==> config.mk <==
export PLATFORM = ihp-sg13g2
export DESIGN_NAME = digicode_multi
export DESIGN_NICKNAME = d
export VERILOG_FILES = /design/src/rtl/digicode_multi.sv
export SDC_FILE = /design/constraint.sdc
export NUM_CORES = 1
export LEC_CHECK = 0
export BUFFER_PORTS_ARGS = -buffer_cell sg13g2_buf_2
export CAP_MARGIN = 5
export CELL_PAD_IN_SITES_DETAIL_PLACEMENT = 0
export CELL_PAD_IN_SITES_GLOBAL_PLACEMENT = 1
export CORE_AREA = 20 20 117 120
export DETAILED_ROUTE_END_ITERATION = 8
export DIE_AREA = 0 0 137 140
export PLACE_DENSITY_LB_ADDON = 0.1
export SLEW_MARGIN = 15
export SYNTH_ARGS = -nofsm -noshare
export SYNTH_HDL_FRONTEND = slang
export SYNTH_SLANG_ARGS = --single-unit
==> constraint.sdc <==
create_clock -name clk -period 2.35 [get_ports clk]
set_clock_uncertainty 0.05 [all_clocks]
set_input_delay 0 -clock clk [delete_from_list [all_inputs] [get_ports clk]]
set_output_delay 0 -clock clk [all_outputs]
set_load 0.1 [all_outputs]
==> src/rtl/digicode_multi.sv <==
// Multi-digit keypad access controller with door/alarm timing and lockout.
// Define DIGICODE_PROG_EN to make the access code writable while idle.
module digicode_multi #(
    parameter int                    CODE_LEN     = 5,
    parameter logic [CODE_LEN*4-1:0] DEFAULT_CODE = 20'h28B04,
    parameter int                    DOOR_HOLD    = 16,
    parameter int                    ALARM_HOLD   = 8,
    parameter int                    MAX_TRIES    = 3,
    parameter int                    LOCK_CYCLES  = 64
) (
    input  logic                               clk,
    input  logic                               reset,
    input  logic                               key_valid,
    input  logic [3:0]                         code,
    input  logic                               timeout,
    input  logic                               daytime,
    output logic                               door,
    output logic                               alarm,
    output logic                               locked,
    output logic [$clog2(MAX_TRIES+1)-1:0]     fail_cnt
`ifdef DIGICODE_PROG_EN
    ,
    input  logic                               prog_we,
    input  logic [CODE_LEN*4-1:0]              prog_code
`endif
);

    localparam int FW   = $clog2(MAX_TRIES + 1);
    localparam int IDXW = (CODE_LEN > 1) ? $clog2(CODE_LEN) : 1;
    localparam int HM1  = (DOOR_HOLD > ALARM_HOLD) ? DOOR_HOLD : ALARM_HOLD;
    localparam int HMAX = (HM1 > LOCK_CYCLES) ? HM1 : LOCK_CYCLES;
    localparam int TW   = (HMAX > 1) ? $clog2(HMAX) : 1;

    typedef enum logic [4:0] {
        IDLE    = 5'b00001,
        ENTRY   = 5'b00010,
        OPEN    = 5'b00100,
        WRONG   = 5'b01000,
        LOCKOUT = 5'b10000
    } state_t;

    state_t                state, state_n;
    logic [IDXW-1:0]       idx, idx_n;
    logic                  mismatch, mis_n;
    logic [TW-1:0]         timer, timer_n;
    logic [FW-1:0]         fail_n;
    logic [CODE_LEN*4-1:0] code_q;
    logic [3:0]            cur_digit;
    logic                  is_digit, is_c, is_p, dig_ne;

`ifdef DIGICODE_PROG_EN
    always_ff @(posedge clk) begin
        if (reset) begin
            code_q <= DEFAULT_CODE;
        end else if (prog_we && state == IDLE) begin
            code_q <= prog_code;
        end
    end
`else
    assign code_q = DEFAULT_CODE;
`endif

    always_comb begin
        cur_digit = '0;
        for (int i = 0; i < CODE_LEN; i++) begin
            if (idx == IDXW'(i)) begin
                cur_digit = code_q[(CODE_LEN-1-i)*4 +: 4];
            end
        end
    end

    assign is_digit = key_valid && (code <= 4'd11);
    assign is_c     = key_valid && (code == 4'd12);
    assign is_p     = key_valid && (code == 4'd13);
    assign dig_ne   = (code != cur_digit);

    always_comb begin
        state_n = state;
        idx_n   = idx;
        mis_n   = mismatch;
        timer_n = timer;
        fail_n  = fail_cnt;
        case (state)
            IDLE: begin
                if (is_c) begin
                    state_n = IDLE;
                end else if (is_p) begin
                    state_n = daytime ? OPEN : WRONG;
                end else if (is_digit) begin
                    mis_n   = dig_ne;
                    idx_n   = IDXW'(1);
                    state_n = ENTRY;
                end
            end
            ENTRY: begin
                if (timeout) begin
                    state_n = WRONG;
                end else if (is_c) begin
                    state_n = IDLE;
                end else if (is_p) begin
                    state_n = daytime ? OPEN : WRONG;
                end else if (is_digit) begin
                    mis_n = mismatch | dig_ne;
                    if (idx == IDXW'(CODE_LEN - 1)) begin
                        state_n = mis_n ? WRONG : OPEN;
                    end else begin
                        idx_n = idx + IDXW'(1);
                    end
                end
            end
            OPEN: begin
                if (is_c || timer == '0) begin
                    state_n = IDLE;
                end else begin
                    timer_n = timer - TW'(1);
                end
            end
            WRONG: begin
                if (timer == '0) begin
                    state_n = (fail_cnt == FW'(MAX_TRIES)) ? LOCKOUT : IDLE;
                end else begin
                    timer_n = timer - TW'(1);
                end
            end
            LOCKOUT: begin
                if (timer == '0) begin
                    state_n = IDLE;
                    fail_n  = '0;
                end else begin
                    timer_n = timer - TW'(1);
                end
            end
            default: begin
                state_n = IDLE;
            end
        endcase

        // Entry actions are applied on the edge that changes state
        if (state_n != state) begin
            case (state_n)
                OPEN: begin
                    timer_n = TW'(DOOR_HOLD - 1);
                    fail_n  = '0;
                end
                WRONG: begin
                    timer_n = TW'(ALARM_HOLD - 1);
                    if (fail_cnt != FW'(MAX_TRIES)) begin
                        fail_n = fail_cnt + FW'(1);
                    end
                end
                LOCKOUT: begin
                    timer_n = TW'(LOCK_CYCLES - 1);
                end
                IDLE: begin
                    idx_n   = '0;
                    mis_n   = 1'b0;
                    timer_n = '0;
                end
                default: begin
                    timer_n = timer_n;
                end
            endcase
        end
    end

    always_ff @(posedge clk) begin
        if (reset) begin
            state    <= IDLE;
            idx      <= '0;
            mismatch <= 1'b0;
            timer    <= '0;
            fail_cnt <= '0;
        end else begin
            state    <= state_n;
            idx      <= idx_n;
            mismatch <= mis_n;
            timer    <= timer_n;
            fail_cnt <= fail_n;
        end
    end

    assign door   = (state == OPEN);
    assign alarm  = (state == WRONG) || (state == LOCKOUT);
    assign locked = (state == LOCKOUT);

endmodule
==> reports/qor.csv, run 1 <==
metric,value,unit
status,completed,
p_leak,394,nW
crit_required,2.36,ns
ctsHoldBuffers,1,
synthDistinctLibCells,33,
r2r_end,timer[1]$_SDFF_PP0_,
ys_seq_area_share,32.9,%
post-route-period-util,83.6,%
num-nets-final,238,
hpwl,4.77,mm
ys_ff_latch,17,
period_needed,1.97,ns
path_max_fanout,8,
synth_area,2530,um^2
routabilityCongestion,0.464,
drt-metal2-wl,3.23,mm
drive_gt1_share,13.0,%
clock_latency,0.19,ns
layout_setup_ws,0.385,ns
dr_wl_metal3,2.41,mm
rows,25,
rsz0062_at_grt,false,
p_sw_share,26.2,%
ant_nets,0,
worst_pin_slew,0.367,ns
reg2reg_slack,0.38,ns
comb_power_share,21.4,%
tritoncts,built,
die_area,19200,um^2
cts_sinks,17,
min_to,state[1]$_SDFF_PP0_,
yosys_warnings,1,
drv_slew,0,
slew_headroom,85.4,%
clock_path_buffers,2,
r2r-start,state[4]$_SDFF_PP0_,
p_int,0.000554,W
final-setup-viol-count,0,
drv_cap,0,
power,0.000751,W
die_x,137,um
vias,1452,
grt_pass1_wl,9.53,mm
area_growth,12.6,%
ioPinCount,14,
timing.fmax,509,MHz
tns,0,ns
min_path_cells,3,
num_antenna_cells,0,
initial_core_util,27.7,%
post-place-ws,0.391,ns
clk_root_buffer_cell,buf_4,
overflow,0,
route.detailed.drc,0,
peakVddDrop,1.12,mV
instances_no_fill,230,
dp_cells,221,
n_fill_cell,647,
p_clk_share,20.8,%
dr_wl_metal4,138,um
ys.flop_type,dfrbpq_1,
p_seq_share,57.8,%
hp-class,primary input to register,
avgSynthCellArea,13.2,um^2
nWellTaps,0,
antenna_found_initial,0,
cts_resized,0,
numCtsBuffers,5,
hold_viol,0,
core_area,9120,um^2
drtPass1Iterations,4,
hold_start,key_valid,
start_kind,register,
grt_max_degree,9,
path_class,register to register,
critPathArrivalTime,1.97,ns
avgRoutedWirePerCell,25.2,um
p_per_area,264,nW/um^2
grt_pass1_vias,1515,
htreeDepth,2,
grt.total_usage,4.35,%
path_clk_slew,0.04,ns
switching_power,0.000197,W
port_buffers,13,
endpoint_kind,register,
die_h,140,um
reg2regPathDepth,9,
cts_post_setup_buffers_inserted,0,
totalWireLength,5.79,mm
synth_cells,192,
vias_per_cell,6.31,
drv_fanout,0,
drt-initial-drc-count,121,
-- cells by family (layout without fill, tap and decap cells) --
kind of cell | after synthesis | after routing | share of synthesized area, %
other | 1 | 17 | 0.287
AOI/OAI and AO/OA | 53 | 53 | 21.5
and+or+nand+nor | 101 | 101 | 38.5
buffers and inverters | 17 | 39 | 5.02
xor gates and xnor gates | 3 | 3 | 1.72
DFF | 17 | 17 | 32.9
-- final cells by class --
cell class                 instances  area (um^2)  area share (%)
sequential                        17          836            29.4
tie                               17          123            4.33
multi-input combinational        157         1560            54.8
inverter                          11         59.9            2.10
clock buffer                       5         72.6            2.55
timing repair buffer              20          178            6.24
clock inverter                     3         16.3           0.573
-- per-layer routing --
layer	share of wire, %	GRT usage [%]	vias to the layer above
Metal1	-	-	764
Metal2	56	11.5	659
Metal3	42	6.42	29
Metal4	2.4	0.222	0
Metal5	0	0	-
-- worst max-delay path, stage by stage (launching register included) --
cell	delay [ns]
dfrbpq_1	0.21
buf_1	0.19
xnor2_1	0.11
nor3_2	0.19
or4_1	0.16
nand4_1	0.17
xor2_1	0.17
or4_1	0.25
a21o_1	0.24
a21oi_1	0.09
-- through the flow --
| stage | area (um^2) | utilization (%) | hold WS (ns) |
|---|---|---|---|
| 2_1_floorplan | 2650 | - | 0.0231 |
| 3_3_place_gp | 2740 | 30.1 | 0.127 |
| 3_5_place_dp | 2740 | 30.1 | 0.126 |
| 4_1_cts | 2850 | 31.2 | 0.0846 |
| 5_1_grt | 2850 | 31.2 | 0.105 |
| 6_report | 2850 | 31.2 | 0.0877 |
-- power groups by stage --
stage	clock (W)	sequential, W	combinational [W]
after floorplan	0	0.000436	0.000122
after global placement	0	0.000439	0.000159
after detailed placement	0	0.000439	0.000160
after CTS	0.000164	0.000434	0.000161
after global routing	0.000177	0.000437	0.000183
final	0.000156	0.000434	0.000160
-- synth_stat cells (6+ instances only) --
cell type   n  area [um^2]
a21oi_1    22          200
a21o_1      7         88.9
nand2_1    15          109
nor3_1     10         90.7
inv_1      11         59.9
nor2_1     13         94.3
nand2b_1    9         81.6
nand4_1     6         65.3
o21ai_1    15          136
nand3_1    11         99.8
dfrbpq_1   17          833
-- cells in the final DEF (no fill, tap or decap), types with 2 or more instances in the layout --
master	netlist	layout
a21oi_1	22	22
tiehi	1	17
o21ai_1	15	15
nand2_1	15	15
dfrbpq_1	17	15
inv_1	11	14
nor2_1	13	13
buf_2	1	13
nand3_1	11	11
nor3_1	10	10
nand2b_1	9	9
a21o_1	7	7
nand4_1	6	6
buf_1	2	6
or2_1	5	5
nor4_1	5	5
nor2b_1	5	5
a221oi_1	5	5
buf_4	3	5
and2_1	4	4
nor2_2	4	4
or4_1	3	3
nand3b_1	3	3
a22oi_1	3	3
nor4_2	2	2
nor3_2	2	2
xor2_1	2	2
dfrbpq_2	0	2
-- sequential cells by signal (all words and copies together), names as in the netlist --
register	flops
fail_cnt	2
idx	3
mismatch	1
state	5
timer	6
-- worst max path at each step --
stage                              startpoint                   to  slack (ns)
final                     state[4]$_SDFF_PP0_  timer[1]$_SDFF_PP0_        0.38
after global routing      timer[0]$_SDFF_PP0_    idx[1]$_SDFF_PP0_        0.18
after CTS                 state[4]$_SDFF_PP0_  timer[1]$_SDFF_PP0_        0.38
after detailed placement  state[4]$_SDFF_PP0_  timer[2]$_SDFF_PP0_        0.39
after global placement    timer[0]$_SDFF_PP0_    idx[1]$_SDFF_PP0_        0.45
after floorplan           state[1]$_SDFF_PP0_  timer[0]$_SDFF_PP0_       0.006
Power figures use the tool's default switching activity.
==> inputs of run 2 (changes only) <==
--- a/config.mk
+++ b/config.mk
@@ -5,13 +5,14 @@
 export SDC_FILE = /design/constraint.sdc
 export NUM_CORES = 1
 export LEC_CHECK = 0
+export ABC_AREA = 1
 export BUFFER_PORTS_ARGS = -buffer_cell sg13g2_buf_2
 export CAP_MARGIN = 5
 export CELL_PAD_IN_SITES_DETAIL_PLACEMENT = 0
 export CELL_PAD_IN_SITES_GLOBAL_PLACEMENT = 1
-export CORE_AREA = 20 20 117 120
+export CORE_AREA = 20 20 115 118
 export DETAILED_ROUTE_END_ITERATION = 8
-export DIE_AREA = 0 0 137 140
+export DIE_AREA = 0 0 135 138
 export PLACE_DENSITY_LB_ADDON = 0.1
 export SLEW_MARGIN = 15
 export SYNTH_ARGS = -nofsm -noshare
==> constraint.sdc (replaced) <==
create_clock -name clk -period 1.8 [get_ports clk]
set_clock_uncertainty 0.05 [all_clocks]
set_input_delay 0 -clock clk [delete_from_list [all_inputs] [get_ports clk]]
set_output_delay 0 -clock clk [all_outputs]
set_load 0.1 [all_outputs]
==> reports/qor.csv, run 2 <==
metric,value,unit,change
routabilityCongestion,0.472,,was 0.464
tns,0,ns,unchanged
die_h,138,um,was 140 um
initial_core_util,27.3,%,was 27.7%
tritoncts,built,,unchanged
yosys_warnings,1,,unchanged
vias,1355,,"was 1,452"
area_growth,18.1,%,was 12.6%
place_area,2720,um^2,was 2740 um^2
final_area,2880,um^2,was 2850 um^2
synth_common_cells,"nand2_1 (50), inv_1 (32), nor2_1 (26)",,"was a21oi_1 (22), dfrbpq_1 (17), nand2_1 (15), o21ai_1 (15), nor2_1 (13)"
clock_latency,0.19,ns,about the same
reg_top3,"timer x6, state x5, idx x3",,unchanged
grt_pass1_wl,8.28,mm,was 9.53 mm
worst_pin_slew,0.216,ns,was 0.367 ns
drv_fanout,0,,unchanged
avgRoutedWirePerCell,19.2,um,was 25.2 um
nWellTaps,0,,unchanged
hpwl,4.27,mm,was 4.77 mm
cts_sinks,17,,unchanged
ioPinCount,14,,unchanged
layout_setup_ws,0.206,ns,was 0.385 ns
status,completed,,unchanged
p_sw_share,25.5,%,was 26.2%
p_seq_share,56.1,%,was 57.8%
antenna_found_initial,0,,unchanged
rsz0062_at_grt,false,,unchanged
overflow,0,,unchanged
synth_top_area_share,34.1,%,was 32.9%
largest_reg_flops,6,,unchanged
num-nets-final,270,,was 238
route.detailed.drc,0,,unchanged
drv_slew,0,,unchanged
path_max_fanout,6,,was 8
final-setup-viol-count,0,,unchanged
path_class,register to register,,unchanged
grt_busiest_layer,Metal2,,unchanged
ant_nets,0,,unchanged
synth_cells,213,,was 192
start_kind,register,,unchanged
top_register,timer,,unchanged
drv_cap,0,,unchanged
gr-usage-metal4,0,%,was 0.222%
crit_required,1.80,ns,was 2.36 ns
critPathArrivalTime,1.60,ns,was 1.97 ns
hp-class,primary input to register,,unchanged
clock_path_buffers,2,,unchanged
hold_viol,0,,unchanged
period_needed,1.59,ns,was 1.97 ns
synthDistinctLibCells,24,,was 33
p_clk_share,20.6,%,was 20.8%
peakVddDrop,2.32,mV,was 1.12 mV
core_area,8940,um^2,was 9120 um^2
die_area,18600,um^2,"was 19,200 um^2"
hold_slack,0.115,ns,was 0.0877 ns
worstSetupStartpoint,state[4]$_SDFF_PP0_,,unchanged
post-place-ws,0.119,ns,was 0.391 ns
synth.area.top_cells,"dfrbpq_1 (34%), nand2_1 (15%), nor2_1 (7.7%)",,"was dfrbpq_1 (33%), a21oi_1 (7.9%), o21ai_1 (5.4%)"
grt_max_degree,9,,unchanged
p_per_area,345,nW/um^2,was 264 nW/um^2
num_antenna_cells,0,,unchanged
final_common_cell,nand2_1,,was a21oi_1
htreeDepth,2,,unchanged
drive_gt1_share,17.2,%,was 13.0%
p_int,0.000740,W,was 0.000554 W
yosysTopAreaCell,dfrbpq_1,,unchanged
synth_most_common_cell,nand2_1,,was a21oi_1
grt_pass1_vias,1472,,"was 1,515"
slew_headroom,91.4,%,was 85.4%
avgSynthCellArea,11.5,um^2,was 13.2 um^2
ys_seq_area_share,34.1,%,was 32.9%
ys_ff_latch,17,,unchanged
n_fill_cell,662,,was 647
r2r-start,state[4]$_SDFF_PP0_,,unchanged
reg2reg_slack,0.21,ns,was 0.38 ns
timing.fmax,627,MHz,was 509 MHz
die_x,135,um,was 137 um
totalWireLength,5.04,mm,was 5.79 mm
synth_area,2440,um^2,was 2530 um^2
grt_util_metal3,6.94,%,was 6.42%
ys.flop_type,dfrbpq_1,,unchanged
numCtsBuffers,5,,unchanged
post-route-period-util,88.6,%,was 83.6%
switching_power,0.000254,W,was 0.000197 W
vias_per_cell,5.17,,was 6.31
grt.total_usage,3.95,%,was 4.35%
drtPass1Iterations,4,,unchanged
hold_start,daytime,,was key_valid
rows,25,,unchanged
metal2_usage,9.06,%,was 11.5%
path_clk_slew,0.05,ns,was 0.04 ns
power,0.000994,W,was 0.000751 W
port_buffers,13,,unchanged
endpoint_kind,register,,unchanged
drt-initial-drc-count,28,,was 121
comb_power_share,23.3,%,was 21.4%
clk_root_buffer_cell,buf_4,,unchanged
final_cell_mix,"nand2_1 (50), inv_1 (34), nor2_1 (25), nand3_1 (19), a21oi_1 (18)",,"was a21oi_1 (22), tiehi (17), o21ai_1 (15), nand2_1 (15), dfrbpq_1 (15)"
p_leak,377,nW,was 394 nW
-- run 2: cell count changes after synthesis, moves of 5 or more --
cell / previous run / this run
a221oi_1: 5 / 0
nand4_1: 6 / 1
or2_1: 5 / 0
nor3_1: 10 / 5
nand2b_1: 9 / 1
nor4_1: 5 / 0
nand2_1: 15 / 50
inv_1: 11 / 32
a21o_1: 7 / 0
nor2_1: 13 / 26
nand3_1: 11 / 19
-- run 2: metrics by stage --
stage,util [%],instances
6_report,32.2,262
2_1_floorplan,-,229
4_1_cts,31.6,256
5_1_grt,32.2,262
3_5_place_dp,30.4,247
3_3_place_gp,30.4,247
-- run 2: layer usage --
layer / wire (um) / up-vias
Metal2: 2540 / 583
Metal5: 0 / -
Metal4: 39 / 0
Metal3: 2470 / 4
Metal1: - / 768
-- run 2: final timing paths --
kind,endpoint,cells after the start
setup reg to reg,timer[0]$_SDFF_PP0_,14
hold reg to reg,mismatch$_SDFF_PP0_,2
setup / recovery,timer[0]$_SDFF_PP0_,14
hold / removal,state[2]$_SDFF_PP0_,5
-- run 2: cell type report --
type | instances | area (um^2) | area share (%)
Multi-Input combinational cell | 158 | 1380 | 48.0
Inverter | 36 | 216 | 7.49
Clock inverter | 3 | 16.3 | 0.567
Sequential cell | 17 | 842 | 29.2
Clock buffer | 5 | 72.6 | 2.52
Timing Repair Buffer | 26 | 229 | 7.93
Tie cell | 17 | 123 | 4.28
-- run 2: timing repair --
item                                    in CTS  in global routing
endpoints found under the setup margin       0                  8
setup buffers                                0                  6
hold endpoints to repair                     3                  0
gates resized for setup                      0                  4
hold buffers                                 1                  0
-- run 2: logic make-up after synthesis --
family / share of synthesized area, %
buf+inv: 9.07
compound gates: 13.2
other cells: 0.297
xor+xnor: 2.97
simple gates: 40.4
flops: 34.1
-- run 2: critical path: stages (launching register included) --
cell and delay [ns]:
dfrbpq_1 0.22, inv_1 0.08, nand3_1 0.09, nor2_1 0.13, nor2_1 0.07, nand2_1 0.05, nand2_1 0.07, nor2_2 0.08
nand2_2 0.08, xnor2_1 0.12, nor2_2 0.07, nand2_2 0.09, nand2_2 0.09, nand2_1 0.08, a21oi_1 0.09
-- run 2: power groups by stage --
stage	clock [W]	combinational (W)	sequential, W
2_1_floorplan	0	0.000155	0.000560
3_3_place_gp	0	0.000213	0.000562
3_5_place_dp	0	0.000209	0.000562
4_1_cts	0.000211	0.000211	0.000555
5_1_grt	0.000226	0.000262	0.000559
6_report	0.000205	0.000232	0.000557
==> inputs of run 3 (changes only) <==
--- a/config.mk
+++ b/config.mk
@@ -6,13 +6,13 @@
 export NUM_CORES = 1
 export LEC_CHECK = 0
 export ABC_AREA = 1
-export BUFFER_PORTS_ARGS = -buffer_cell sg13g2_buf_2
 export CAP_MARGIN = 5
 export CELL_PAD_IN_SITES_DETAIL_PLACEMENT = 0
 export CELL_PAD_IN_SITES_GLOBAL_PLACEMENT = 1
 export CORE_AREA = 20 20 115 118
 export DETAILED_ROUTE_END_ITERATION = 8
 export DIE_AREA = 0 0 135 138
+export DONT_BUFFER_PORTS = 1
 export PLACE_DENSITY_LB_ADDON = 0.1
 export SLEW_MARGIN = 15
 export SYNTH_ARGS = -nofsm -noshare
==> reports/qor.csv, run 3 (same netlist as run 2, synthesis figures left out) <==
metric,value,unit,change
htreeDepth,2,,unchanged
drv_slew,0,,unchanged
grt.total_usage,3.85,%,was 3.95%
critPathArrivalTime,1.73,ns,was 1.60 ns
worst_pin_slew,0.479,ns,was 0.216 ns
numCtsBuffers,5,,unchanged
multi_input_area,1430,um^2,was 1380 um^2
path_clk_slew,0.04,ns,was 0.05 ns
final_cell_mix,"nand2_1 (43), inv_1 (34), nor2_1 (26), buf_1 (24), nand3_1 (19)",,"was nand2_1 (50), inv_1 (34), nor2_1 (25), nand3_1 (19), a21oi_1 (18)"
final-setup-viol-count,0,,unchanged
clk_root_buffer_cell,buf_4,,unchanged
hp-class,primary input to register,,unchanged
peakVddDrop,2.18,mV,was 2.32 mV
clock_path_buffers,2,,unchanged
crit_required,1.82,ns,was 1.80 ns
drtPass1Iterations,4,,unchanged
vias,1410,,"was 1,355"
hold_slack,0.0398,ns,was 0.115 ns
die_h,138,um,unchanged
core_area,8940,um^2,unchanged
drv_fanout,0,,unchanged
rows,25,,unchanged
tritoncts,built,,unchanged
layout_setup_ws,0.0886,ns,was 0.206 ns
routabilityCongestion,0.479,,was 0.472
status,completed,,unchanged
period_needed,1.71,ns,was 1.59 ns
post-route-period-util,95.1,%,was 88.6%
avgRoutedWirePerCell,19.5,um,was 19.2 um
port_buffers,0,,was 13
path_class,register to register,,unchanged
vias_per_cell,5.34,,was 5.17
ioPinCount,14,,unchanged
die_x,135,um,unchanged
seqCellArea,846,um^2,was 842 um^2
p_leak,377,nW,about the same
totalWireLength,5.15,mm,was 5.04 mm
overflow,0,,unchanged
place_area,2630,um^2,was 2720 um^2
route.detailed.drc,0,,unchanged
num-nets-final,272,,was 270
reg_top3,"timer x6, state x5, idx x3",,unchanged
largest_reg_flops,6,,unchanged
die_area,18600,um^2,unchanged
grt_pass1_wl,8.11,mm,was 8.28 mm
rsz0062_at_grt,true,,was false
hpwl,4.03,mm,was 4.27 mm
final_area,2940,um^2,was 2880 um^2
top_register,timer,,unchanged
final_common_cell,nand2_1,,unchanged
num_antenna_cells,0,,unchanged
grt_max_degree,14,,was 9
start_kind,register,,unchanged
initial_core_util,27.3,%,unchanged
cts_sinks,17,,unchanged
endpoint_kind,register,,unchanged
path_max_fanout,5,,was 6
ant_nets,0,,unchanged
clock_latency,0.19,ns,about the same
slew_headroom,80.9,%,was 91.4%
grt_pass1_vias,1469,,"was 1,472"
antenna_found_initial,0,,unchanged
drt-initial-drc-count,54,,was 28
area_growth,20.5,%,was 18.1%
reg2reg_slack,0.09,ns,was 0.21 ns
post-place-ws,0.0909,ns,was 0.119 ns
hold_viol,0,,unchanged
drv_cap,0,,unchanged
p_per_area,354,nW/um^2,was 345 nW/um^2
n_fill_cell,635,,was 662
drive_gt1_share,17.4,%,was 17.2%
nWellTaps,0,,unchanged
timing.fmax,584,MHz,was 627 MHz
-- run 3: cell type report --
cell class / instances / share of cell area [%]
Multi-Input combinational cell: 158 / 48.5
Sequential cell: 17 / 28.7
Timing Repair Buffer: 28 / 8.08
Inverter: 36 / 7.46
Tie cell: 17 / 4.19
Clock buffer: 5 / 2.47
Clock inverter: 3 / 0.555
-- run 3: path summary, 6_finish.rpt --
kind | from | end | depth (start not counted)
min reg2reg | mismatch$_SDFF_PP0_ | mismatch$_SDFF_PP0_ | 2
max reg2reg | timer[1]$_SDFF_PP0_ | fail_cnt[0]$_SDFF_PP0_ | 16
max | timer[1]$_SDFF_PP0_ | fail_cnt[0]$_SDFF_PP0_ | 16
min | daytime | state[2]$_SDFF_PP0_ | 4
-- run 3: power by group --
group	switching (W)	total (W)	internal, W
logic	0.000162	0.000282	0.000120
clock network	0.0000953	0.000203	0.000107
registers	0.0000127	0.000557	0.000545
-- run 3: layer usage --
layer | track usage, % | routed length (um) | share of wire [%] | vias to the layer above
Metal5 | 0 | 0 | 0 | -
Metal4 | 0 | 57 | 1.1 | 0
Metal3 | 6.90 | 2470 | 48 | 12
Metal2 | 8.64 | 2620 | 51 | 624
Metal1 | - | - | - | 774
-- run 3: worst max-delay path, stage by stage (launching register included) --
cell and delay (ns):
dfrbpq_2 0.19, inv_4 0.03, nand3_1 0.11, nor2_2 0.12, nand3_1 0.16, buf_2 0.13
inv_4 0.03, nand3_1 0.06, nand2_1 0.06, nand2_2 0.07, xnor2_1 0.12, nor2_2 0.06
nand2_2 0.11, buf_8 0.11, o21ai_1 0.07, nand2b_1 0.09, nand2_1 0.04
-- run 3: through the flow --
stage / power (W) / utilization (%) / TNS [ns] / cells
floorplan: 0.000715 / - / -2.89 / 229
global placement: 0.000760 / 29.5 / 0 / 239
detailed placement: 0.000757 / 29.5 / 0 / 239
CTS: 0.000968 / 30.7 / 0 / 248
global route: 0.00110 / 32.9 / -0.271 / 264
finish: 0.00104 / 32.9 / 0 / 264
-- run 3: what timing repair did --
| item | 4_1_cts | 5_1_grt |
|---|---|---|
| setup buffers | 0 | 14 |
| hold buffers | 1 | 0 |
| resized for setup | 0 | 19 |
| endpoints found under the setup margin | 0 | 12 |
| endpoints found under the hold margin | 17 | 0 |
